The PDK used here is ASAP7 with modified .lib files: the timing, capacitance and power values were changed, while the .lef, .gds and wire RC files are unchanged. All results below are for the modified .lib, and differ from what the original PDK gives.

## src/rtl/firmware_config_tx.sv

```systemverilog
// firmware_config_tx
//   Transmit side of the configId/configData firmware bus. Host write
//   commands are queued in a small FIFO. Each command goes out on the bus
//   as a fixed frame: HDR, CHN, DAT [, PAR], followed by one GAP beat.
//   New frames are held off while tracing is high, so chain firmware never
//   changes in the middle of a trace. A frame that has already left IDLE/GAP
//   always runs to completion.
//
//   Optional build macro: CONFIG_PARITY_EN
//     When defined, a PAR beat follows DAT and frame_done moves to PAR.
//
// Ports
//   clk            clock
//   reset          synchronous, active-high reset
//   tracing        high while tracing; blocks new frames
//   cmd_valid      host command valid
//   cmd_ready      FIFO not full (registered)
//   cmd_target_id  destination block ID
//   cmd_field      field code (0 op, 1 addr_rd, 2 cond, 3 cache, 4 cache_addr)
//   cmd_chain      destination chain index
//   cmd_data       firmware value
//   configId       bus target ID; IDLE_ID when no frame is in flight
//   configData     bus payload byte
//   frame_done     one-cycle pulse on the last beat of each frame
//   busy           FIFO non-empty or a frame in flight
//
// state | meaning
// IDLE  | bus idle, waiting for a queued command with tracing low
// HDR   | header beat: field code
// CHN   | chain index beat
// DAT   | firmware data beat
// PAR   | parity beat (parity builds only)
// GAP   | one idle beat between frames; may launch the next frame directly
module firmware_config_tx #(
  parameter int         MAX_CHAINS     = 4,
  parameter int         CMD_FIFO_DEPTH = 8,
  parameter logic [7:0] IDLE_ID        = 8'hFF
) (
  input  logic                          clk,
  input  logic                          reset,
  input  logic                          tracing,
  input  logic                          cmd_valid,
  output logic                          cmd_ready,
  input  logic [7:0]                    cmd_target_id,
  input  logic [2:0]                    cmd_field,
  input  logic [$clog2(MAX_CHAINS)-1:0] cmd_chain,
  input  logic [7:0]                    cmd_data,
  output logic [7:0]                    configId,
  output logic [7:0]                    configData,
  output logic                          frame_done,
  output logic                          busy
);

  localparam int CW = $clog2(MAX_CHAINS);
  localparam int AW = $clog2(CMD_FIFO_DEPTH);
  localparam int EW = 8 + 3 + CW + 8;
  localparam logic [AW:0] FULL_CNT = (AW+1)'(CMD_FIFO_DEPTH);

  typedef enum logic [2:0] {
    S_IDLE,
    S_HDR,
    S_CHN,
    S_DAT,
    S_PAR,
    S_GAP
  } state_t;

  // ---------------- command FIFO ----------------
  logic [EW-1:0] mem [CMD_FIFO_DEPTH];
  logic [AW-1:0] wr_ptr, rd_ptr;
  logic [AW:0]   count, count_next;
  logic          push, pop, fifo_empty;

  logic [7:0]    head_target, head_data;
  logic [2:0]    head_field;
  logic [CW-1:0] head_chain;

  assign push       = cmd_valid && cmd_ready;
  assign fifo_empty = (count == '0);
  assign {head_target, head_field, head_chain, head_data} = mem[rd_ptr];

  always_comb begin
    count_next = count;
    if (push && !pop)
      count_next = count + 1'b1;
    else if (!push && pop)
      count_next = count - 1'b1;
  end

  always_ff @(posedge clk) begin
    if (push)
      mem[wr_ptr] <= {cmd_target_id, cmd_field, cmd_chain, cmd_data};
  end

  // Pointers wrap naturally since the depth is a power of two.
  always_ff @(posedge clk) begin
    if (reset) begin
      wr_ptr    <= '0;
      rd_ptr    <= '0;
      count     <= '0;
      cmd_ready <= 1'b1;
    end else begin
      if (push)
        wr_ptr <= wr_ptr + 1'b1;
      if (pop)
        rd_ptr <= rd_ptr + 1'b1;
      count     <= count_next;
      cmd_ready <= (count_next != FULL_CNT);
    end
  end

  // ---------------- frame FSM ----------------
  state_t        state, state_next;
  logic [7:0]    f_target, f_data, f_chain_zx, f_parity;
  logic [2:0]    f_field;
  logic [CW-1:0] f_chain;
  logic          launch_ok;
  logic [7:0]    id_d, data_d;
  logic          done_d;

  assign launch_ok  = !fifo_empty && !tracing;
  assign f_chain_zx = 8'(f_chain);
  assign f_parity   = f_target ^ {5'b0, f_field} ^ f_chain_zx ^ f_data;

  always_ff @(posedge clk) begin
    if (reset)
      state <= S_IDLE;
    else
      state <= state_next;
  end

  // The popped head is latched here so the frame is immune to later pushes.
  always_ff @(posedge clk) begin
    if (reset) begin
      f_target <= '0;
      f_field  <= '0;
      f_chain  <= '0;
      f_data   <= '0;
    end else if (pop) begin
      f_target <= head_target;
      f_field  <= head_field;
      f_chain  <= head_chain;
      f_data   <= head_data;
    end
  end

  // Bus values are decoded from the current state and then registered,
  // so the bus trails the state register by one cycle.
  always_comb begin
    state_next = state;
    pop        = 1'b0;
    id_d       = IDLE_ID;
    data_d     = 8'h00;
    done_d     = 1'b0;
    case (state)
      S_IDLE: begin
        if (launch_ok) begin
          pop        = 1'b1;
          state_next = S_HDR;
        end
      end
      S_HDR: begin
        id_d       = f_target;
        data_d     = {5'b0, f_field};
        state_next = S_CHN;
      end
      S_CHN: begin
        id_d       = f_target;
        data_d     = f_chain_zx;
        state_next = S_DAT;
      end
      S_DAT: begin
        id_d   = f_target;
        data_d = f_data;
`ifdef CONFIG_PARITY_EN
        state_next = S_PAR;
`else
        done_d     = 1'b1;
        state_next = S_GAP;
`endif
      end
`ifdef CONFIG_PARITY_EN
      S_PAR: begin
        id_d       = f_target;
        data_d     = f_parity;
        done_d     = 1'b1;
        state_next = S_GAP;
      end
`endif
      S_GAP: begin
        if (launch_ok) begin
          pop        = 1'b1;
          state_next = S_HDR;
        end else begin
          state_next = S_IDLE;
        end
      end
      default: state_next = S_IDLE;
    endcase
  end

  always_ff @(posedge clk) begin
    if (reset) begin
      configId   <= IDLE_ID;
      configData <= 8'h00;
      frame_done <= 1'b0;
      busy       <= 1'b0;
    end else begin
      configId   <= id_d;
      configData <= data_d;
      frame_done <= done_d;
      busy       <= !fifo_empty || (state != S_IDLE);
    end
  end

endmodule

```

## config.mk

```make
export PLATFORM = asap7
export DESIGN_NAME = firmware_config_tx
export DESIGN_NICKNAME = d
export VERILOG_FILES = /design/src/rtl/firmware_config_tx.sv
export SDC_FILE = /design/constraint.sdc
export NUM_CORES = 1
export LEC_CHECK = 0
export ABC_AREA = 1
export BC_NLDM_LIB_FILES = /design/modified/asap7sc7p5t_AO_RVT_FF_nldm_211120.lib /design/modified/asap7sc7p5t_INVBUF_RVT_FF_nldm_220122.lib /design/modified/asap7sc7p5t_OA_RVT_FF_nldm_211120.lib /design/modified/asap7sc7p5t_SIMPLE_RVT_FF_nldm_211120.lib /design/modified/asap7sc7p5t_SEQ_RVT_FF_nldm_220123.lib
export BUFFER_PORTS_ARGS = -buffer_cell BUFx4_ASAP7_75t_R
export CAP_MARGIN = 20
export CELL_PAD_IN_SITES_DETAIL_PLACEMENT = 2
export CELL_PAD_IN_SITES_GLOBAL_PLACEMENT = 2
export CORE_UTILIZATION = 38
export CORNER = BC
export CTS_CLUSTER_SIZE = 10
export DETAILED_ROUTE_END_ITERATION = 8
export PLACE_DENSITY = 0.89
export SLEW_MARGIN = 10
export SYNTH_ARGS = -nofsm -noshare
export SYNTH_HDL_FRONTEND = slang
export SYNTH_SLANG_ARGS = --single-unit
export TNS_END_PERCENT = 50
```

## constraint.sdc

```tcl
# times in ps, capacitances in fF
create_clock -name clk -period 220 [get_ports clk]
set_input_delay 44 -clock clk [delete_from_list [all_inputs] [get_ports clk]]
set_output_delay 44 -clock clk [all_outputs]
set_load 2 [all_outputs]
```

## asap7_excerpts/config.mk

```make
# Some lines of asap7/config.mk
# The design's config.mk overrides what is set with ?=.
export DONT_USE_CELLS          = *x1p*_ASAP7* *xp*_ASAP7*
export DONT_USE_CELLS          += SDF* ICG*
export PLACE_DENSITY ?= 0.60
export MIN_ROUTING_LAYER       ?= M2
export MIN_CLK_ROUTING_LAYER   ?= M4
export MAX_ROUTING_LAYER       ?= M7
```

## asap7_excerpts/tech.lef

```lef
# Some lines of asap7/lef/asap7_tech_1x_201209.lef
LAYER M2
  TYPE ROUTING ;
  DIRECTION HORIZONTAL ;
  WIDTH 0.018 ;
  PITCH 0.045 0.036 ;
END M2
LAYER M3
  TYPE ROUTING ;
  DIRECTION VERTICAL ;
  PITCH 0.036 ;
  WIDTH 0.018 ;
END M3
LAYER M4
  TYPE ROUTING ;
  DIRECTION HORIZONTAL ;
  PITCH 0.048 ;
  WIDTH 0.024 ;
END M4
LAYER M5
  TYPE ROUTING ;
  DIRECTION VERTICAL ;
  PITCH 0.048 ;
  WIDTH 0.024 ;
END M5
LAYER M6
  TYPE ROUTING ;
  DIRECTION HORIZONTAL ;
  PITCH 0.064 ;
  WIDTH 0.032 ;
END M6
LAYER M7
  TYPE ROUTING ;
  DIRECTION VERTICAL ;
  PITCH 0.064 ;
  WIDTH 0.032 ;
  TYPE ROUTING ;
  DIRECTION VERTICAL ;
END M7
# Some lines of asap7/lef/asap7sc7p5t_28_R_1x_220121a.lef
SITE asap7sc7p5t
  CLASS CORE ;
  SIZE 0.054 BY 0.270 ;
END asap7sc7p5t
```

## asap7_excerpts/setRC.tcl

```tcl
# Some lines of asap7/setRC.tcl
# Resistance in kohm and capacitance in fF, per um of wire. Final timing uses extracted values instead.
set_layer_rc -layer M2 -resistance 4.62311E-02 -capacitance 1.84542E-01
set_layer_rc -layer M3 -resistance 3.63251E-02 -capacitance 1.53955E-01
set_layer_rc -layer M4 -resistance 2.03083E-02 -capacitance 1.89434E-01
set_layer_rc -layer M5 -resistance 1.93005E-02 -capacitance 1.71593E-01
set_layer_rc -layer M6 -resistance 1.18619E-02 -capacitance 1.76146E-01
set_layer_rc -layer M7 -resistance 1.25311E-02 -capacitance 1.47030E-01
set_wire_rc -signal -resistance 3.23151E-02 -capacitance 1.73323E-01
set_wire_rc -clock -resistance 5.13971E-02 -capacitance 1.44549E-01
```

## asap7_excerpts/modified/cells.lib

```liberty
/* modified .lib (not the original values) */
/* An excerpt, not the whole library; the values are the modified ones that the flow read. It holds,
   for a selection of cell families, the type with the most instances after synthesis (run 1). It
   also covers part of the worst setup path after layout (run 1). Delay tables are given for some
   arcs of that path, cut to the rows and columns near its slews and loads. Further tables are
   examples, with their first few index points only. Units and nominal conditions, the same in each
   file, are given once. Everything else is left out. */
/* /design/modified/asap7sc7p5t_AO_RVT_FF_nldm_211120.lib (modified) */
library (asap7sc7p5t_AO_RVT_FF_nldm_211120) {
  delay_model : table_lookup;
  capacitive_load_unit (1,ff);
  leakage_power_unit : "1pW";
  time_unit : "1ps";
  voltage_unit : "1V";
  input_threshold_pct_fall : 50;
  input_threshold_pct_rise : 50;
  nom_voltage : 0.77;
  output_threshold_pct_fall : 50;
  output_threshold_pct_rise : 50;
  slew_lower_threshold_pct_fall : 10;
  slew_lower_threshold_pct_rise : 10;
  slew_upper_threshold_pct_fall : 90;
  slew_upper_threshold_pct_rise : 90;
  lu_table_template (delay_template_7x7_x1) {
    variable_1 : input_net_transition;
    variable_2 : total_output_net_capacitance;
  }
  cell (AO21x1_ASAP7_75t_R) {
    area : 0.08748;
    leakage_power () {
      value : 117.282;
    }
    pin (Y) {
      direction : output;
      function : "(A1 * A2) + (B)";
      max_capacitance : 46.08;
    }
    pin (A1) {
      direction : input;
      capacitance : 0.514607;
    }
    pin (A2) {
      direction : input;
      capacitance : 0.526364;
    }
    pin (B) {
      direction : input;
      capacitance : 0.526604;
    }
  }
  cell (AOI21x1_ASAP7_75t_R) {
    area : 0.11664;
    pin (Y) {
      direction : output;
      function : "(!A1 * !B) + (!A2 * !B)";
      max_capacitance : 23.04;
      timing () {
        related_pin : "A2";
        timing_sense : negative_unate;
        timing_type : combinational;
        cell_rise (delay_template_7x7_x1) {
          index_1 ("10, 20");
          index_2 ("0.36, 0.72");
          values ( \
            "8.77507, 9.91627", \
            "10.6163, 11.9605" \
          );
        }
      }
    }
    pin (A1) {
      direction : input;
      capacitance : 1.02903;
    }
    pin (A2) {
      direction : input;
      capacitance : 0.904509;
    }
    pin (B) {
      direction : input;
      capacitance : 1.03054;
    }
  }
}
/* /design/modified/asap7sc7p5t_INVBUF_RVT_FF_nldm_220122.lib (modified) */
library (asap7sc7p5t_INVBUF_RVT_FF_nldm_211120) {
  lu_table_template (delay_template_7x7_x1) {
    variable_1 : input_net_transition;
    variable_2 : total_output_net_capacitance;
  }
  cell (BUFx2_ASAP7_75t_R) {
    area : 0.0729;
    leakage_power () {
      value : 80.8901;
    }
    pin (Y) {
      direction : output;
      function : "A";
      max_capacitance : 92.16;
    }
    pin (A) {
      direction : input;
      capacitance : 0.657828;
    }
  }
  cell (BUFx6f_ASAP7_75t_R) {
    area : 0.1458;
    pin (Y) {
      direction : output;
      function : "A";
      max_capacitance : 184.32;
      timing () {
        related_pin : "A";
        timing_sense : positive_unate;
        timing_type : combinational;
        cell_rise (delay_template_7x7_x1) {
          index_1 ("10, 20");
          index_2 ("5.76, 11.52");
          values ( \
            "13.8675, 16.663", \
            "16.3201, 19.1277" \
          );
        }
      }
    }
    pin (A) {
      direction : input;
      capacitance : 1.5198;
    }
  }
  cell (INVx1_ASAP7_75t_R) {
    area : 0.04374;
    leakage_power () {
      value : 41.4226;
    }
    pin (Y) {
      direction : output;
      function : "!A";
      max_capacitance : 46.08;
    }
    pin (A) {
      direction : input;
      capacitance : 0.546973;
    }
  }
  cell (INVx2_ASAP7_75t_R) {
    area : 0.05832;
    pin (Y) {
      direction : output;
      function : "!A";
      max_capacitance : 92.16;
      timing () {
        related_pin : "A";
        timing_sense : negative_unate;
        timing_type : combinational;
        cell_rise (delay_template_7x7_x1) {
          index_1 ("10, 20, 40, 80");
          index_2 ("1.44, 2.88");
          values ( \
            "7.53294, 10.2351", \
            "9.91074, 13.5155", \
            "13.1736, 17.9413", \
            "17.691, 24.197" \
          );
        }
      }
    }
    pin (A) {
      direction : input;
      capacitance : 1.05636;
    }
  }
}
/* /design/modified/asap7sc7p5t_OA_RVT_FF_nldm_211120.lib (modified) */
library (asap7sc7p5t_OA_RVT_FF_nldm_211120) {
  lu_table_template (delay_template_7x7_x1) {
    variable_1 : input_net_transition;
    variable_2 : total_output_net_capacitance;
  }
  power_lut_template (power_template_7x7_x1) {
    variable_1 : input_transition_time;
    variable_2 : total_output_net_capacitance;
  }
  cell (OA21x2_ASAP7_75t_R) {
    area : 0.10206;
    leakage_power () {
      value : 169.302;
    }
    pin (Y) {
      direction : output;
      function : "(A1 * B) + (A2 * B)";
      max_capacitance : 92.16;
      timing () {
        related_pin : "A1";
        timing_sense : positive_unate;
        timing_type : combinational;
        cell_fall (delay_template_7x7_x1) {
          index_1 ("20, 40");
          index_2 ("1.44, 2.88, 5.76");
          values ( \
            "31.5973, 35.4549, 41.8359", \
            "37.0202, 41.003, 47.5855" \
          );
        }
      }
      internal_power () {
        related_pin : "B";
        when : "(!A1 * A2)";
        rise_power (power_template_7x7_x1) {
          index_1 ("5, 10, 20");
          index_2 ("1.44, 2.88, 5.76");
          values ( \
            "0.276375, 0.289165, 0.303418", \
            "0.268865, 0.280806, 0.295816", \
            "0.262811, 0.271356, 0.27662" \
          );
        }
      }
    }
    pin (A1) {
      direction : input;
      capacitance : 0.661642;
    }
    pin (A2) {
      direction : input;
      capacitance : 0.693884;
    }
    pin (B) {
      direction : input;
      capacitance : 0.680863;
    }
  }
}
/* /design/modified/asap7sc7p5t_SIMPLE_RVT_FF_nldm_211120.lib (modified) */
library (asap7sc7p5t_SIMPLE_RVT_FF_nldm_250407) {
  lu_table_template (delay_template_7x7) {
    variable_1 : input_net_transition;
    variable_2 : total_output_net_capacitance;
  }
  power_lut_template (power_template_7x7) {
    variable_1 : input_transition_time;
    variable_2 : total_output_net_capacitance;
  }
  cell (AND3x1_ASAP7_75t_R) {
    area : 0.08748;
    cell_leakage_power : 79.3132;
    leakage_power () {
      value : 79.3132;
    }
    pin (Y) {
      direction : output;
      function : "(A * B * C)";
      max_capacitance : 46.08;
      timing () {
        related_pin : "A";
        timing_sense : positive_unate;
        timing_type : combinational;
        cell_rise (delay_template_7x7) {
          index_1 ("5, 10");
          index_2 ("0.72, 1.44, 2.88");
          values ( \
            "16.9965, 19.7588, 24.4757", \
            "18.3515, 21.0985, 25.808" \
          );
        }
      }
    }
    pin (A) {
      direction : input;
      capacitance : 0.529191;
    }
    pin (B) {
      direction : input;
      capacitance : 0.496082;
    }
    pin (C) {
      direction : input;
      capacitance : 0.522788;
    }
  }
  cell (NAND2x1_ASAP7_75t_R) {
    area : 0.08748;
    cell_leakage_power : 78.8646;
    leakage_power () {
      value : 78.8646;
    }
    pin (Y) {
      direction : output;
      function : "(!A) + (!B)";
      max_capacitance : 46.08;
      internal_power () {
        related_pin : "B";
        rise_power (power_template_7x7) {
          index_1 ("5, 10");
          index_2 ("0.72, 1.44, 2.88");
          values ( \
            "0.269352, 0.294488, 0.317488", \
            "0.245665, 0.267473, 0.29284" \
          );
        }
      }
    }
    pin (A) {
      direction : input;
      capacitance : 0.917133;
    }
    pin (B) {
      direction : input;
      capacitance : 0.918467;
    }
  }
  cell (NAND2x2_ASAP7_75t_R) {
    area : 0.1458;
    pin (Y) {
      direction : output;
      function : "(!A) + (!B)";
      max_capacitance : 92.16;
      timing () {
        related_pin : "A";
        timing_sense : negative_unate;
        timing_type : combinational;
        cell_fall (delay_template_7x7) {
          index_1 ("10, 20");
          index_2 ("5.76, 11.52");
          values ( \
            "11.8298, 18.0658", \
            "13.6957, 20.1712" \
          );
        }
      }
    }
    pin (A) {
      direction : input;
      capacitance : 1.78423;
    }
    pin (B) {
      direction : input;
      capacitance : 1.8885;
    }
  }
  cell (NOR2x1_ASAP7_75t_R) {
    area : 0.08748;
    cell_leakage_power : 72.0205;
    leakage_power () {
      value : 72.0205;
    }
    pin (Y) {
      direction : output;
      function : "(!A * !B)";
      max_capacitance : 46.08;
      timing () {
        related_pin : "A";
        timing_sense : negative_unate;
        timing_type : combinational;
        cell_rise (delay_template_7x7) {
          index_1 ("5, 10, 20");
          index_2 ("0.72, 1.44, 2.88");
          values ( \
            "10.0907, 12.9001, 18.395", \
            "11.9032, 14.8023, 20.3247", \
            "14.2383, 17.6948, 23.8311" \
          );
        }
      }
    }
    pin (A) {
      direction : input;
      capacitance : 0.882446;
    }
    pin (B) {
      direction : input;
      capacitance : 0.894394;
    }
  }
  cell (OR3x1_ASAP7_75t_R) {
    area : 0.08748;
    cell_leakage_power : 71.3506;
    leakage_power () {
      value : 71.3506;
    }
    pin (Y) {
      direction : output;
      function : "(A) + (B) + (C)";
      max_capacitance : 46.08;
      timing () {
        related_pin : "A";
        timing_sense : positive_unate;
        timing_type : combinational;
        cell_rise (delay_template_7x7) {
          index_1 ("5, 10");
          index_2 ("0.72, 1.44");
          values ( \
            "11.4834, 13.876", \
            "13.101, 15.4967" \
          );
        }
      }
    }
    pin (A) {
      direction : input;
      capacitance : 0.764823;
    }
    pin (B) {
      direction : input;
      capacitance : 0.717429;
    }
    pin (C) {
      direction : input;
      capacitance : 0.756134;
    }
  }
}
/* /design/modified/asap7sc7p5t_SEQ_RVT_FF_nldm_220123.lib (modified) */
library (asap7sc7p5t_SEQ_RVT_FF_nldm_220123) {
  lu_table_template (delay_template_7x7) {
    variable_1 : input_net_transition;
    variable_2 : total_output_net_capacitance;
  }
  power_lut_template (passive_power_template_7x1) {
    variable_1 : input_transition_time;
  }
  cell (DFFHQNx1_ASAP7_75t_R) {
    area : 0.2916;
    leakage_power () {
      value : 221.526;
    }
    pin (QN) {
      direction : output;
      function : "IQN";
      max_capacitance : 46.08;
      timing () {
        related_pin : "CLK";
        timing_sense : non_unate;
        timing_type : rising_edge;
        cell_fall (delay_template_7x7) {
          index_1 ("10, 20, 40");
          index_2 ("0.72, 1.44, 2.88");
          values ( \
            "51.9688, 57.4683, 66.3663", \
            "56.1499, 61.651, 70.5395", \
            "62.2055, 67.6896, 76.5762" \
          );
        }
      }
    }
    pin (CLK) {
      direction : input;
      capacitance : 0.50113;
      internal_power () {
        when : "(!D * !QN)";
        fall_power (passive_power_template_7x1) {
          index_1 ("5, 10");
          values ( \
            "0.788333, 0.78197" \
          );
        }
      }
    }
    pin (D) {
      direction : input;
      capacitance : 0.596496;
    }
    ff (IQN,IQNN) {
      clocked_on : "CLK";
      next_state : "!D";
    }
  }
}
```

(results with the modified .lib)
Word level (Yosys, flattened, before mapping)
Memory sizes are Yosys's and may differ from the RTL's. A register that Yosys moved wholly into a read port is not among the register bits. Cells that the tools add are included.

Register bits: 32. Bits in writable memories: 168. Input port bits: 25. Output and inout bits: 19. Word-level logic and storage cells: 47. Memories: 1.

$add $sub $neg: 4. Equality and inequality tests: 6. Mux-type cells: 11. Bitwise operators: 1. Reductions and logical operators: 15.

Memory list: mem (depth 8, bits a word 21, read ports 1, clocked after Yosys merged registers in 1, write ports 1, line 69) `logic [EW-1:0] mem [CMD_FIFO_DEPTH];`.

Operators with widths (count): case mux 8 bit (3 select lines) (1); case mux 3 bit (5 select lines) (1); 2-to-1 mux 4 bit (2); adder 3 x 1 -> 3 bit, second input constant (2); equality test 3 x 2 -> 1 bit, second input constant (2); 2-to-1 mux 1 bit (6); adder 4 x 1 -> 4 bit, second input constant (1); logical AND 1 bit (4); zero test 1 bit (4); zero test 4 bit (1); inequality test 4 bit, second input constant (1); OR reduction 2 bit (2); subtractor 4 x 1 -> 4 bit, second input constant (1); equality test 3 x 1 -> 1 bit, second input constant (1); equality test 3 bit, second input constant (1); zero test 3 bit (1); 2-to-1 mux 3 bit (1); nonzero test 3 bit (1); OR reduction 3 bit (1); inequality test 2 bit, second input constant (1); logical OR 1 bit (1); inverter 1 bit (1).

Logic depth before layout (Yosys ltp)
Gate-level depths: netlist (run 1).

Depth after elaboration: 9. Depth in mapped cells: 10. Depth with buffers taken out: 10.

Worst setup path after synthesis (run 1)
Ideal clock, no wire load.

Path kind: register -> register. From: register state[1]. To: register cmd_ready. Setup time: 22.0 ps. Arrival: 217.1 ps. Required time: 198.0 ps. Setup slack: -19.1 ps. Cell stages (with the launch flop): 10. Period minus slack after synthesis: 239.1 ps. Path through: DFFHQNx1 NAND3x1 NAND2x2 NAND2x2 INVx4 NAND3x2 NAND2x1 NAND2x1 AOI21x1 NAND2x1.

Longest elaborated chain between the ends: 7. Elaborated cells between the ends (all ways): 10. Classes of those cells: eq/ne (2); mux (3); reduce/logical (5).

Ends and longest elaborated chain: start: declaration (line 113) `state_t state, state_next;`; start signal: assignment (line 129) `state <= state_next;`; equality test 3 bit or zero test 3 bit (tied branches) (line 155) `case (state)`; OR reduction 2 bit (no source line) (*); 2-to-1 mux 1 bit (*); logical AND 1 bit or zero test 1 bit (tied branches) (line 86, 84); 2-to-1 mux 4 bit or logical AND 1 bit (tied branches) (line 86, 84); 2-to-1 mux 4 bit (*) (line 84) `if (push && !pop)`; inequality test 4 bit (*) (line 108) `cmd_ready <= (count_next != FULL_CNT);`; end signal: assignment (line 108); end: declaration (line 43) `output logic cmd_ready,`.

Mark *: on every way between the ends. The rest lies on a longest branch, timed or not. A chain may end at the register's enable or synchronous reset.

The excerpt's cells in the synthesized netlist (run 1)
Cells by type: DFFHQNx1 (count 221, area of all instances 64.444 um2); NAND2x1 (count 208, area of all instances 18.196 um2); OA21x2 (count 169, area of all instances 17.248 um2); AO21x1 (count 143, area of all instances 12.510 um2); INVx1 (count 84, area of all instances 3.674 um2); AND3x1 (count 61, area of all instances 5.336 um2); BUFx2 (count 41, area of all instances 2.989 um2); AOI21x1 (count 30, area of all instances 3.499 um2); NAND2x2 (count 12, area of all instances 1.750 um2); BUFx6f (count 8, area of all instances 1.166 um2); NOR2x1 (count 6, area of all instances 0.525 um2); INVx2 (count 5, area of all instances 0.292 um2); OR3x1 (count 3, area of all instances 0.262 um2); types not in the excerpt (14) (count 112, area of all instances 15.396 um2); all cells (count 1103, area of all instances 147.287 um2).

Worst setup path after layout (run 1), arc by arc
With extracted wires. A load is pins plus wire; the timer also models wire resistance, so a delay can differ from the table's value at that load.

Path kind: register -> register. Launch clock arrival: 71.2 ps.

Arcs: DFFHQNx1 (timing arc CLK->QN, edge in and out rise->fall, input wire delay 0.0 ps, input transition 11.7 ps, fanout 2, output load 2.38 fF, cell delay 63.8 ps); INVx2 (timing arc A->Y, edge in and out fall->rise, input wire delay 0.3 ps, input transition 34.9 ps, fanout 2, output load 2.47 fF, cell delay 15.5 ps); BUFx6f (timing arc A->Y, edge in and out rise->rise, input wire delay 0.2 ps, input transition 18.9 ps, fanout 4, output load 7.04 fF, cell delay 16.3 ps); NAND2x2 (timing arc A->Y, edge in and out rise->fall, input wire delay 1.1 ps, input transition 11.2 ps, fanout 6, output load 8.59 fF, cell delay 14.4 ps); BUFx6f (timing arc A->Y, edge in and out fall->fall, input wire delay 0.5 ps, input transition 27.1 ps, fanout 16, output load 15.01 fF, cell delay 20.9 ps); OA21x2 (timing arc A1->Y, edge in and out fall->fall, input wire delay 3.1 ps, input transition 20.2 ps, fanout 1, output load 1.46 fF, cell delay 31.7 ps); NAND3x1 (timing arc B->Y, edge in and out fall->rise, input wire delay 0.1 ps, input transition 13.6 ps, fanout 1, output load 1.97 fF, cell delay 16.4 ps); NAND3x1 (timing arc B->Y, edge in and out rise->fall, input wire delay 0.3 ps, input transition 23.4 ps, fanout 1, output load 2.39 fF, cell delay 13.7 ps); AOI21x1 (timing arc A2->Y, edge in and out fall->rise, input wire delay 0.6 ps, input transition 19.2 ps, fanout 1, output load 0.65 fF, cell delay 11.5 ps).

Arrival: 281.6 ps. Required time: 270.3 ps. Setup slack: -11.3 ps.

(results with the modified .lib)
==> results.ini, run 1 <==
[critical_path]
worstSetupPathType=reg -> reg
worst-endpoint-arrival_ps=282
crit_path_max_fanout=16
critPathBufInv=3
crit_required_ps=270
path_depth=8
rr_worst_depth=8
cpLargestDelayFamily=flip-flops
path_cells=INVx2, BUFx6f, NAND2x2, BUFx6f, OA21x2, NAND3x1, NAND3x1, AOI21x1
r2r_end=f_target[3]$_SDFFE_PP0P_
start_kind=register
max_stage_delay_ps=64
r2r_setup_slack_ps=-11
critPathSlowestCell=DFFHQNx1
worst_setup_path_end_kind=register
rr_startpoint=rd_ptr[1]$_SDFFE_PP0P_

[route]
routed-wl-m3_mm=1.88
via_count=10300
dr.pass1.iters=3
wl_m2_mm=1.54
via_per_inst=7.44
drt_iter0_markers=192
drc=0
wire_per_inst_um=2.69
finalWirelength_mm=3.72
m4_length_um=250
detail-route-antenna-nets=0

[synthesis]
syn_inst=1103
synthAdderAreaFrac=0
ys_types=27
synth_compound_area_frac=0.231
ys.flop_type=DFFHQNx1
synth_most_common_cell=DFFHQNx1
netlist_area_um2=147
synth_area_leaders=DFFHQNx1 44%, NAND2x1 12%, OA21x2 12%, AO21x1 8.5%, NAND3x1 7.4%
ys_warn_count=1
synth_top_area_frac=0.438
async_flop_share=0
yosys.area_share.simple=0.261
yosys-top-cells-count=221 x DFFHQNx1, 208 x NAND2x1, 169 x OA21x2, 143 x AO21x1, 84 x INVx1
synth_top_area_cell=DFFHQNx1
synth_xor_xnor_area_share=0
synth-seq-cells=221
yosysSeqAreaShare=0.438
syn-mean-instance-area_um2=0.134
synth_comb_area_leader=simple AND/OR/NAND/NOR gates
syn_nets=1128

[placed_design]
dpl.cell_count=1309
place_ws_ps=-8.54
placed_area_um2=159
port_buffers=43
hpwl_mm=2.41
place_congestion=0.557

[sta]
fin_skew_ps=5.63
rsz0062_at_grt=true
max_freq_ghz=4.32
min_period_ps=231
slew-limit-headroom=0.745
slew_viol_final=0
setup_viol_count_final=48
period_share=1.05
fin_ws_ps=-11.3
worstMarginPinSlew_ps=81.5
finalHoldViolCount=0

[run_status]
violations=negative setup slack
status=finished, violations left

[power_and_ir_drop]
netSwitchingPower_uw=1750
p_seq_frac=0.406
power.internal_uw=4660
leakage_uw=0.148
ir_drop_uv=8130
p_per_area_nw_per_um2=37900
power_frac_comb=0.375
clkPwrFrac=0.219
switching_share=0.273

[grt]
grt_max_degree=31
grt_pass1_wl_mm=5.49
grt_pass1_vias=9884
grt_overflow=0
grt_usage=0.0901

[worst_hold_path]
hold_depth=3
worstHoldEndpoint=count[0]$_SDFF_PP0_
min-delay-start=reset
hp-class=in -> reg

[clocking]
cts_max_level=1
root_buffer=BUFx4
clock-sinks=221
cts_tree=done
clk_path_buf_depth=3
path_clk_slew_ps=12
cts_inserted_buffers=26
clkLatencyLatePin_ps=72

[layout]
nFillCells=2224
post-route-util=0.442
fin_area_um2=169
n_antenna_cell=0
stdcell_count=1384
fin_nets=1260
layout-drive-gt1-share=0.343
synthToLayoutAreaGrowth_pct=14.6

[flow_run]
drv_cap=0

[floorplanning]
die_height_um=21.7
start_util=0.385
io_pins=44
dieArea_um2=470
fp-row-count=72
die_width_um=21.7
coreArea_um2=382

sequential cells by signal (all words and copies together) (netlist names), 4 cells and up:
register / cells
f_target: 8
f_data: 8
configId: 8
mem: 168
configData: 8
count: 4
kinds of logic (layout without fill, tap and decap cells):
| kind of cell | Yosys count | count (layout) |
|---|---|---|
| simple gates | 371 | 371 |
| flops | 221 | 221 |
| compound gates | 347 | 347 |
| buf+inv | 164 | 301 |
metrics by stage:
stage | total power (uW) | hold WS [ps] | setup TNS [ps]
final | 6410 | 8.63 | -203
after global placement | 4860 | 48.4 | -3.07
after floorplan | 4410 | 46.9 | -776
after global routing | 6560 | 6.47 | -538
after CTS | 6350 | 0.128 | -47.3
after detailed placement | 4900 | 48.5 | -103
layout by cell type, fill, tap and decap left out, drive strengths merged:
| cell type | netlist | layout |
|---|---|---|
| AOI21 | 30 | 30 |
| AND3 | 61 | 61 |
| DFFHQN | 221 | 221 |
| INV | 95 | 101 |
| AO32 | 1 | 1 |
| NAND2 | 220 | 220 |
| NAND3 | 69 | 69 |
| OR2 | 1 | 1 |
| AOI211 | 2 | 2 |
| AO21 | 143 | 143 |
| BUF | 69 | 200 |
| OR3 | 3 | 3 |
| OR4 | 2 | 2 |
| NOR2 | 7 | 7 |
| OAI21 | 2 | 2 |
| OA21 | 169 | 169 |
| AND2 | 8 | 8 |
cell type report:
type	instances	area, um^2	share of cell area
Clock buffer	27	4.51	0.0267
Clock inverter	6	0.321	0.00190
Inverter	95	4.53	0.0269
Multi-Input combinational cell	718	73.5	0.435
Sequential cell	221	64.5	0.382
Tap cell	144	4.20	0.0249
Timing Repair Buffer	173	17.3	0.102
layer usage:
| layer | track usage | part of all wire |
|---|---|---|
| M2 | 0.214 | 0.41 |
| M3 | 0.191 | 0.50 |
| M4 | 0.0170 | 0.067 |
| M5 | 0.0127 | 0.015 |
| M6 | 0 | 0 |
| M7 | 0 | 0 |
tightest hold or removal path, cell delays in order:
cell and delay [ps]:
BUFx4 15, BUFx3 25, AOI21x1 11
power by group through the flow:
stage                     clock network, uW  registers (uW)  logic [uW]
after CTS                              1410            2600        2350
final                                  1400            2600        2400
after floorplan                           0            2640        1770
after detailed placement                  0            2650        2250
after global routing                   1460            2620        2490
after global placement                    0            2640        2220
worst max path at each step:
| stage | from | slack, ps | endpoint |
|---|---|---|---|
| floorplan | state[1]$_SDFFE_PP0P_ | -13 | cmd_ready$_SDFF_PP1_ |
| global placement | state[2]$_SDFFE_PP0P_ | -3 | cmd_ready$_SDFF_PP1_ |
| detailed placement | state[2]$_SDFFE_PP0P_ | -9 | cmd_ready$_SDFF_PP1_ |
| CTS | state[0]$_SDFFE_PP0P_ | -6 | cmd_ready$_SDFF_PP1_ |
| global route | rd_ptr[1]$_SDFFE_PP0P_ | -16 | f_data[7]$_SDFFE_PP0P_ |
| finish | rd_ptr[1]$_SDFFE_PP0P_ | -11 | f_target[3]$_SDFFE_PP0P_ |
repair_timing:
item,CTS,global route
endpoints found under the hold margin,88,10
hold buffers,18,3
endpoints found under the setup margin,25,120
pin swaps,8,18
gates resized for setup,10,22
setup buffers,7,10
cloned,0,4
Note: power is estimated with default switching activity, not from simulation.
==> run 2: changes to the inputs <==
--- a/config.mk
+++ b/config.mk
@@ -11,8 +11,10 @@
 export CAP_MARGIN = 20
 export CELL_PAD_IN_SITES_DETAIL_PLACEMENT = 2
 export CELL_PAD_IN_SITES_GLOBAL_PLACEMENT = 2
+export CORE_ASPECT_RATIO = 0.7
 export CORE_UTILIZATION = 38
 export CORNER = BC
+export CTS_CLUSTER_DIAMETER = 40
 export CTS_CLUSTER_SIZE = 10
 export DETAILED_ROUTE_END_ITERATION = 8
 export PLACE_DENSITY = 0.89
(results with the modified .lib)
==> run 2 against run 1 <==
The run still ends with negative setup slack unresolved. Design area is 3.1% higher. Via count grew 2.5%. Maximum frequency is 5.1% lower. Sequential share of layout area is 1.2 points lower. Largest power group unchanged.
==> results.ini, run 2 (same netlist as run 1, synthesis figures left out) <==
[layout]
n_antenna_cell=0  ; unchanged
synthToLayoutAreaGrowth_pct=18.2
layout_commonest_cell=DFFHQNx1
nFillCells=2211  ; -0.58%
layout-drive-gt1-share=0.342  ; -0.000722
largest_reg_flops=168  ; unchanged
post-route-util=0.458  ; +0.0157
regArea_um2=64.5  ; unchanged
fin_area_um2=174  ; +3.1%
layout_common_cells=217 x DFFHQNx1, 201 x NAND2x1, 169 x OA21x2
top_register=mem
fin_nets=1250  ; -0.79%
multi_input_area_um2=74.6  ; +1.5%

[floorplanning]
coreArea_um2=381  ; -0.41%
dieArea_um2=472  ; +0.27%
start_util=0.387  ; +0.00160
fp-row-count=60  ; -17%
io_pins=44  ; unchanged
die_height_um=18.5  ; -15%
die_width_um=25.5  ; +18%

[worst_hold_path]
min-delay-start=cmd_data[0]
hp-class=in -> reg

[critical_path]
max_stage_delay_ps=75  ; +11 ps
path_cells=INVx2, NAND3x1, NAND2x2, NAND2x2, BUFx3, NAND2x2, BUFx3, NAND3x1, NAND2x1, AOI21x1, NAND2x1
rr_startpoint=state[0]$_SDFFE_PP0P_
crit_path_max_fanout=4  ; -12
crit_required_ps=267  ; -3 ps
worstSetupPathType=reg -> reg
worst-endpoint-arrival_ps=291  ; +9 ps
cpLargestDelayFamily=simple AND/OR/NAND/NOR gates
critPathSlowestCell=DFFHQNx2
crit_start=state[0]$_SDFFE_PP0P_
start_kind=register
critPathMostFrequentCell=NAND2x2
worst_setup_path_end_kind=register
critPathBufInv=3  ; unchanged

[grt]
grt_overflow=0  ; unchanged
grt_pass1_vias=10100  ; +1.7%
grt_pass1_wl_mm=5.72  ; +4.1%
grt_usage=0.0964  ; +0.00628
grt_max_degree=34  ; +9.7%

[placed_design]
place_ws_ps=-12.2  ; -3.68 ps
placed_area_um2=159  ; -0.27%
place_congestion=0.568  ; +2.0%
port_buffers=43  ; unchanged
hpwl_mm=2.49  ; +3.6%

[clocking]
clk_path_buf_depth=3  ; unchanged
clkLatencyLatePin_ps=71  ; about the same
cts_tree=done
root_buffer=BUFx8
cts_inserted_buffers=26  ; unchanged
cts_max_level=1  ; unchanged
path_clk_slew_ps=10  ; -2 ps
clock-sinks=221  ; unchanged

[route]
detail-route-antenna-nets=0  ; unchanged
finalWirelength_mm=4.16  ; +12%
drt_iter0_markers=123  ; -36%
via_count=10600  ; +2.5%
dr.pass1.iters=4  ; +1
wire_per_inst_um=3.08  ; +15%
drc=0  ; unchanged
via_per_inst=7.83  ; +5.2%

[sta]
period_share=1.11  ; +0.0561
max_freq_ghz=4.10  ; -5.1%
min_period_ps=244  ; +12.3 ps
finalHoldViolCount=0  ; unchanged
fin_ws_ps=-23.6  ; -12.3 ps
worstMarginPinSlew_ps=86.5  ; +5.03 ps
slew-limit-headroom=0.730  ; -0.0157
fin_skew_ps=8.62  ; +2.99 ps
slew_viol_final=0  ; unchanged
setup_viol_count_final=59  ; +23%
rsz0062_at_grt=true

[power_and_ir_drop]
total_power_uw=7550  ; +18%
leakage_uw=0.156  ; +5.5%
p_per_area_nw_per_um2=43400  ; +14%
ir_drop_uv=11100  ; +36%

[flow_run]
drv_cap=0  ; unchanged

[run_status]
status=finished, violations left
violations=negative setup slack

run 2: cell count changes in the layout (fill, tap and decap cells not counted), sizes merged:
cell | previous run | this run
INV | 101 | 98
CKINVDC | 0 | 1
BUF | 200 | 190
run 2: stage by stage:
step                TNS [ps]  std cells  hold slack [ps]
floorplan               -776       1103             46.9
global placement       -26.0       1286             48.2
detailed placement      -116       1286             48.8
CTS                    -69.0       1328            0.705
global route            -741       1348            0.550
finish                  -409       1348             2.69
run 2: per-layer routing:
| layer | wire, um | GRT usage | up-vias |
|---|---|---|---|
| M4 | 311 | 0.0172 | 75 |
| M3 | 2060 | 0.200 | 481 |
| M5 | 91 | 0.0139 | 2 |
| M6 | 0 | 0 | 2 |
| M1 | - | - | 3866 |
| M2 | 1690 | 0.236 | 6125 |
| M7 | 0 | 0 | - |
run 2: area by class of cell:
| class | count | area share |
|---|---|---|
| timing repair buffer | 163 | 0.105 |
| multi-input combinational | 718 | 0.428 |
| clock buffer | 27 | 0.0472 |
| tap | 120 | 0.0201 |
| inverter | 95 | 0.0262 |
| sequential | 221 | 0.370 |
| clock inverter | 4 | 0.00276 |
run 2: worst paths after layout:
| path | endpoint | slack, ps | cells past startpoint |
|---|---|---|---|
| worst max register to register | cmd_ready$_SDFF_PP1_ | -24 | 11 |
| worst min-delay path | mem[6][0]$_DFFE_PP_ | 3 | 3 |
| worst max-delay path | cmd_ready$_SDFF_PP1_ | -24 | 11 |
| worst min register to register | configId[2]$_SDFF_PP1_ | 47 | 1 |
run 2: worst reg2reg max path, stage delays in order (launching register included):
cell,delay (ps)
DFFHQNx2,75
INVx2,16
NAND3x1,15
NAND2x2,16
NAND2x2,13
BUFx3,19
NAND2x2,9
BUFx3,14
NAND3x1,8
NAND2x1,16
AOI21x1,10
NAND2x1,9
run 2: report_power, final:
part	switching, uW	internal, uW	total, uW
logic	1060	1470	2530
registers	224	2400	2620
clock network	650	1750	2390
run 2: what timing repair did:
| action | 4_1_cts | 5_1_grt |
|---|---|---|
| setup buffers | 6 | 13 |
| gates resized for setup | 18 | 48 |
| gates cloned | 4 | 7 |
| setup endpoints to repair | 34 | 84 |
| pin swaps | 32 | 48 |
| hold buffers | 1 | 1 |
| hold endpoints to repair | 1 | 2 |
==> run 3: changes to the inputs <==
--- a/config.mk
+++ b/config.mk
@@ -12,12 +12,12 @@
 export CELL_PAD_IN_SITES_DETAIL_PLACEMENT = 2
 export CELL_PAD_IN_SITES_GLOBAL_PLACEMENT = 2
 export CORE_ASPECT_RATIO = 0.7
-export CORE_UTILIZATION = 38
+export CORE_UTILIZATION = 42
 export CORNER = BC
 export CTS_CLUSTER_DIAMETER = 40
 export CTS_CLUSTER_SIZE = 10
 export DETAILED_ROUTE_END_ITERATION = 8
-export PLACE_DENSITY = 0.89
+export PLACE_DENSITY = 0.93
 export SLEW_MARGIN = 10
 export SYNTH_ARGS = -nofsm -noshare
 export SYNTH_HDL_FRONTEND = slang
==> constraint.sdc (replaced) <==
# times in ps, capacitances in fF
create_clock -name clk -period 270 [get_ports clk]
set_input_delay 54 -clock clk [delete_from_list [all_inputs] [get_ports clk]]
set_output_delay 54 -clock clk [all_outputs]
set_load 2 [all_outputs]
(results with the modified .lib)
==> run 3 against run 2 <==
Critical path type unchanged. Routed wire length down 12%. The flow now finishes without violations. Clock skew down 0.28 ps. Maximum frequency down 7.2%. Sequential power down 18%. Critical endpoint is now mem[2][7]$_DFFE_PP_. Count of clock-buffer cells in the layout unchanged. Sequential share of layout area up 2.6 points.
==> results.ini, run 3 (same netlist as run 1, synthesis figures left out) <==
[run_status]
status=completed

[floorplanning]
start_util=0.428  ; +0.0410
dieArea_um2=431  ; -8.7%
die_height_um=17.7  ; -4.4%
fp-row-count=57  ; -5.0%
coreArea_um2=344  ; -9.6%
io_pins=44  ; unchanged
die_width_um=24.4  ; -4.5%

[layout]
regArea_um2=64.5  ; about the same
layout_common_cells=219 x DFFHQNx1, 209 x NAND2x1, 169 x OA21x2
top_register=mem
multi_input_area_um2=72.5  ; -2.8%
fin_nets=1178  ; -5.8%
largest_reg_flops=168  ; unchanged
layout-drive-gt1-share=0.280  ; -0.0621
layout_commonest_cell=DFFHQNx1
synthToLayoutAreaGrowth_pct=10.3
nFillCells=1998  ; -9.6%
n_antenna_cell=0  ; unchanged
fin_area_um2=162  ; -6.7%

[sta]
slew_viol_final=0  ; unchanged
worstMarginPinSlew_ps=106  ; +19.2 ps
period_share=0.972  ; -0.135
setup_viol_count_final=0  ; -100%
slew-limit-headroom=0.670  ; -0.0599
max_freq_ghz=3.81  ; -7.2%
fin_skew_ps=8.33  ; -0.281 ps
min_period_ps=262  ; +18.8 ps
rsz0062_at_grt=true
setup_tns_ps=0  ; +409 ps
finalHoldViolCount=0  ; unchanged

[clocking]
clkLatencyLatePin_ps=70  ; about the same
clock-sinks=221  ; unchanged
clk_path_buf_depth=3  ; unchanged
path_clk_slew_ps=10  ; about the same
cts_max_level=1  ; unchanged
cts_hold_repair.buffers=0  ; -1
cts_inserted_buffers=26  ; unchanged
cts_tree=done
root_buffer=BUFx8

[power_and_ir_drop]
leakage_uw=0.141  ; -9.7%
p_per_area_nw_per_um2=35900  ; -17%
ir_drop_uv=8300  ; -25%

[critical_path]
worstSetupPathType=reg -> reg
worst-endpoint-arrival_ps=311  ; +20 ps
start_kind=register
rr_startpoint=cmd_ready$_SDFF_PP1_
critPathSlowestCell=DFFHQNx1
crit_required_ps=318  ; +51 ps
worst_setup_path_end_kind=register
crit_path_max_fanout=20  ; +16
path_depth=8  ; -3
cpLargestDelayFamily=simple AND/OR/NAND/NOR gates
path_cells=INVx4, NAND2x2, INVx3, NAND2x2, INVx5, NAND2x2, BUFx6f, OA21x2
max_stage_delay_ps=63  ; -12 ps
rr_worst_depth=8  ; -3
critPathBufInv=4  ; +1
r2r_end=mem[2][7]$_DFFE_PP_
critPathMostFrequentCell=NAND2x2
r2r_setup_slack_ps=8  ; +31 ps

[route]
finalWirelength_mm=3.67  ; -12%
detail-route-antenna-nets=0  ; unchanged
drc=0  ; unchanged
drt_iter0_markers=168  ; +37%
dr.pass1.iters=3  ; -1
via_count=9995  ; -5.3%
via_per_inst=7.88  ; +0.71%
wire_per_inst_um=2.89  ; -6.2%

[grt]
grt_overflow=0  ; unchanged
grt_pass1_vias=9709  ; -3.5%
grt_usage=0.102  ; +0.00521
grt_max_degree=31  ; -8.8%
grt_pass1_wl_mm=5.47  ; -4.3%

[placed_design]
placed_area_um2=153  ; -3.5%
hpwl_mm=2.34  ; -6.2%
port_buffers=43  ; unchanged
place_congestion=0.561  ; -1.2%

[worst_hold_path]
hold_depth=2  ; -1
hp-class=in -> reg
min-delay-start=cmd_target_id[7]
worstHoldEndpoint=mem[1][20]$_DFFE_PP_

[flow_run]
drv_cap=0  ; unchanged

==> run 3: cell count changes in the layout (fill, tap and decap cells not counted), moves of 2 or more <==
cell      change
BUFx12f       -6
DFFHQNx1      +2
NAND2x2       -7
NAND3x1      +12
BUFx2         -2
BUFx3        -31
NAND2x1       +8
DFFHQNx2      -2
BUFx4f        -4
BUFx6f       -30
NAND3x2      -12
==> run 3: how the worst max path moves through the flow <==
| stage | startpoint | to | slack [ps] |
|---|---|---|---|
| after global routing | state[2]$_SDFFE_PP0P_ | cmd_ready$_SDFF_PP1_ | -3 |
| after CTS | cmd_ready$_SDFF_PP1_ | mem[3][3]$_DFFE_PP_ | -1 |
| after floorplan | state[1]$_SDFFE_PP0P_ | cmd_ready$_SDFF_PP1_ | 31 |
| final | cmd_ready$_SDFF_PP1_ | mem[2][7]$_DFFE_PP_ | 8 |
| after global placement | rd_ptr[0]$_SDFFE_PP0P_ | rd_ptr[2]$_SDFFE_PP0P_ | 0.2 |
| after detailed placement | rd_ptr[0]$_SDFFE_PP0P_ | rd_ptr[2]$_SDFFE_PP0P_ | -12 |
==> run 3: cell type report <==
| class | instances | share of cell area |
|---|---|---|
| clock buffer | 27 | 0.0506 |
| clock inverter | 2 | 0.00242 |
| inverter | 95 | 0.0277 |
| multi-input combinational | 719 | 0.446 |
| sequential | 221 | 0.397 |
| tap | 114 | 0.0205 |
| timing repair buffer | 90 | 0.0554 |
==> run 3: what timing repair did <==
action	in CTS	in global routing
pin swaps	1	3
resized for setup	3	3
cloned	0	1
hold endpoints to repair	0	0
setup buffers	0	5
endpoints found under the setup margin	4	31
==> run 3: layer usage <==
layer,share of wire,wire [um],GRT usage,vias up
M7,0,0,0,-
M4,0.076,278,0.0204,74
M1,-,-,-,3732
M6,0,0,0,0
M3,0.49,1800,0.213,429
M5,0.020,74,0.0164,0
M2,0.41,1510,0.242,5760
==> run 3: worst reg2reg max path, delay by kind of cell, from the launching register on <==
family | cells | stage delay (ps)
AND/OR/NAND/NOR | 3 | 73
buffers and inverters | 4 | 68
flip-flops | 1 | 63
AO/OA/AOI/OAI | 1 | 37
==> run 3: report_power, final <==
group          internal [uW]  switching [uW]  total [uW]
combinational            959             784        1740
clock                   1420             525        1950
sequential              1960             183        2140
total                   4340            1490        5830
==> run 3: through the flow <==
stage	util	hold slack (ps)	cells	power (uW)	setup slack [ps]
6_report	0.472	13.1	1268	5830	7.54
4_1_cts	0.470	10.4	1262	5830	-1.23
2_1_floorplan	-	46.9	1103	3590	30.9
5_1_grt	0.472	9.68	1268	5960	-3.11
3_3_place_gp	0.445	49.1	1233	3850	0.211
3_5_place_dp	0.445	49.7	1233	3880	-11.8
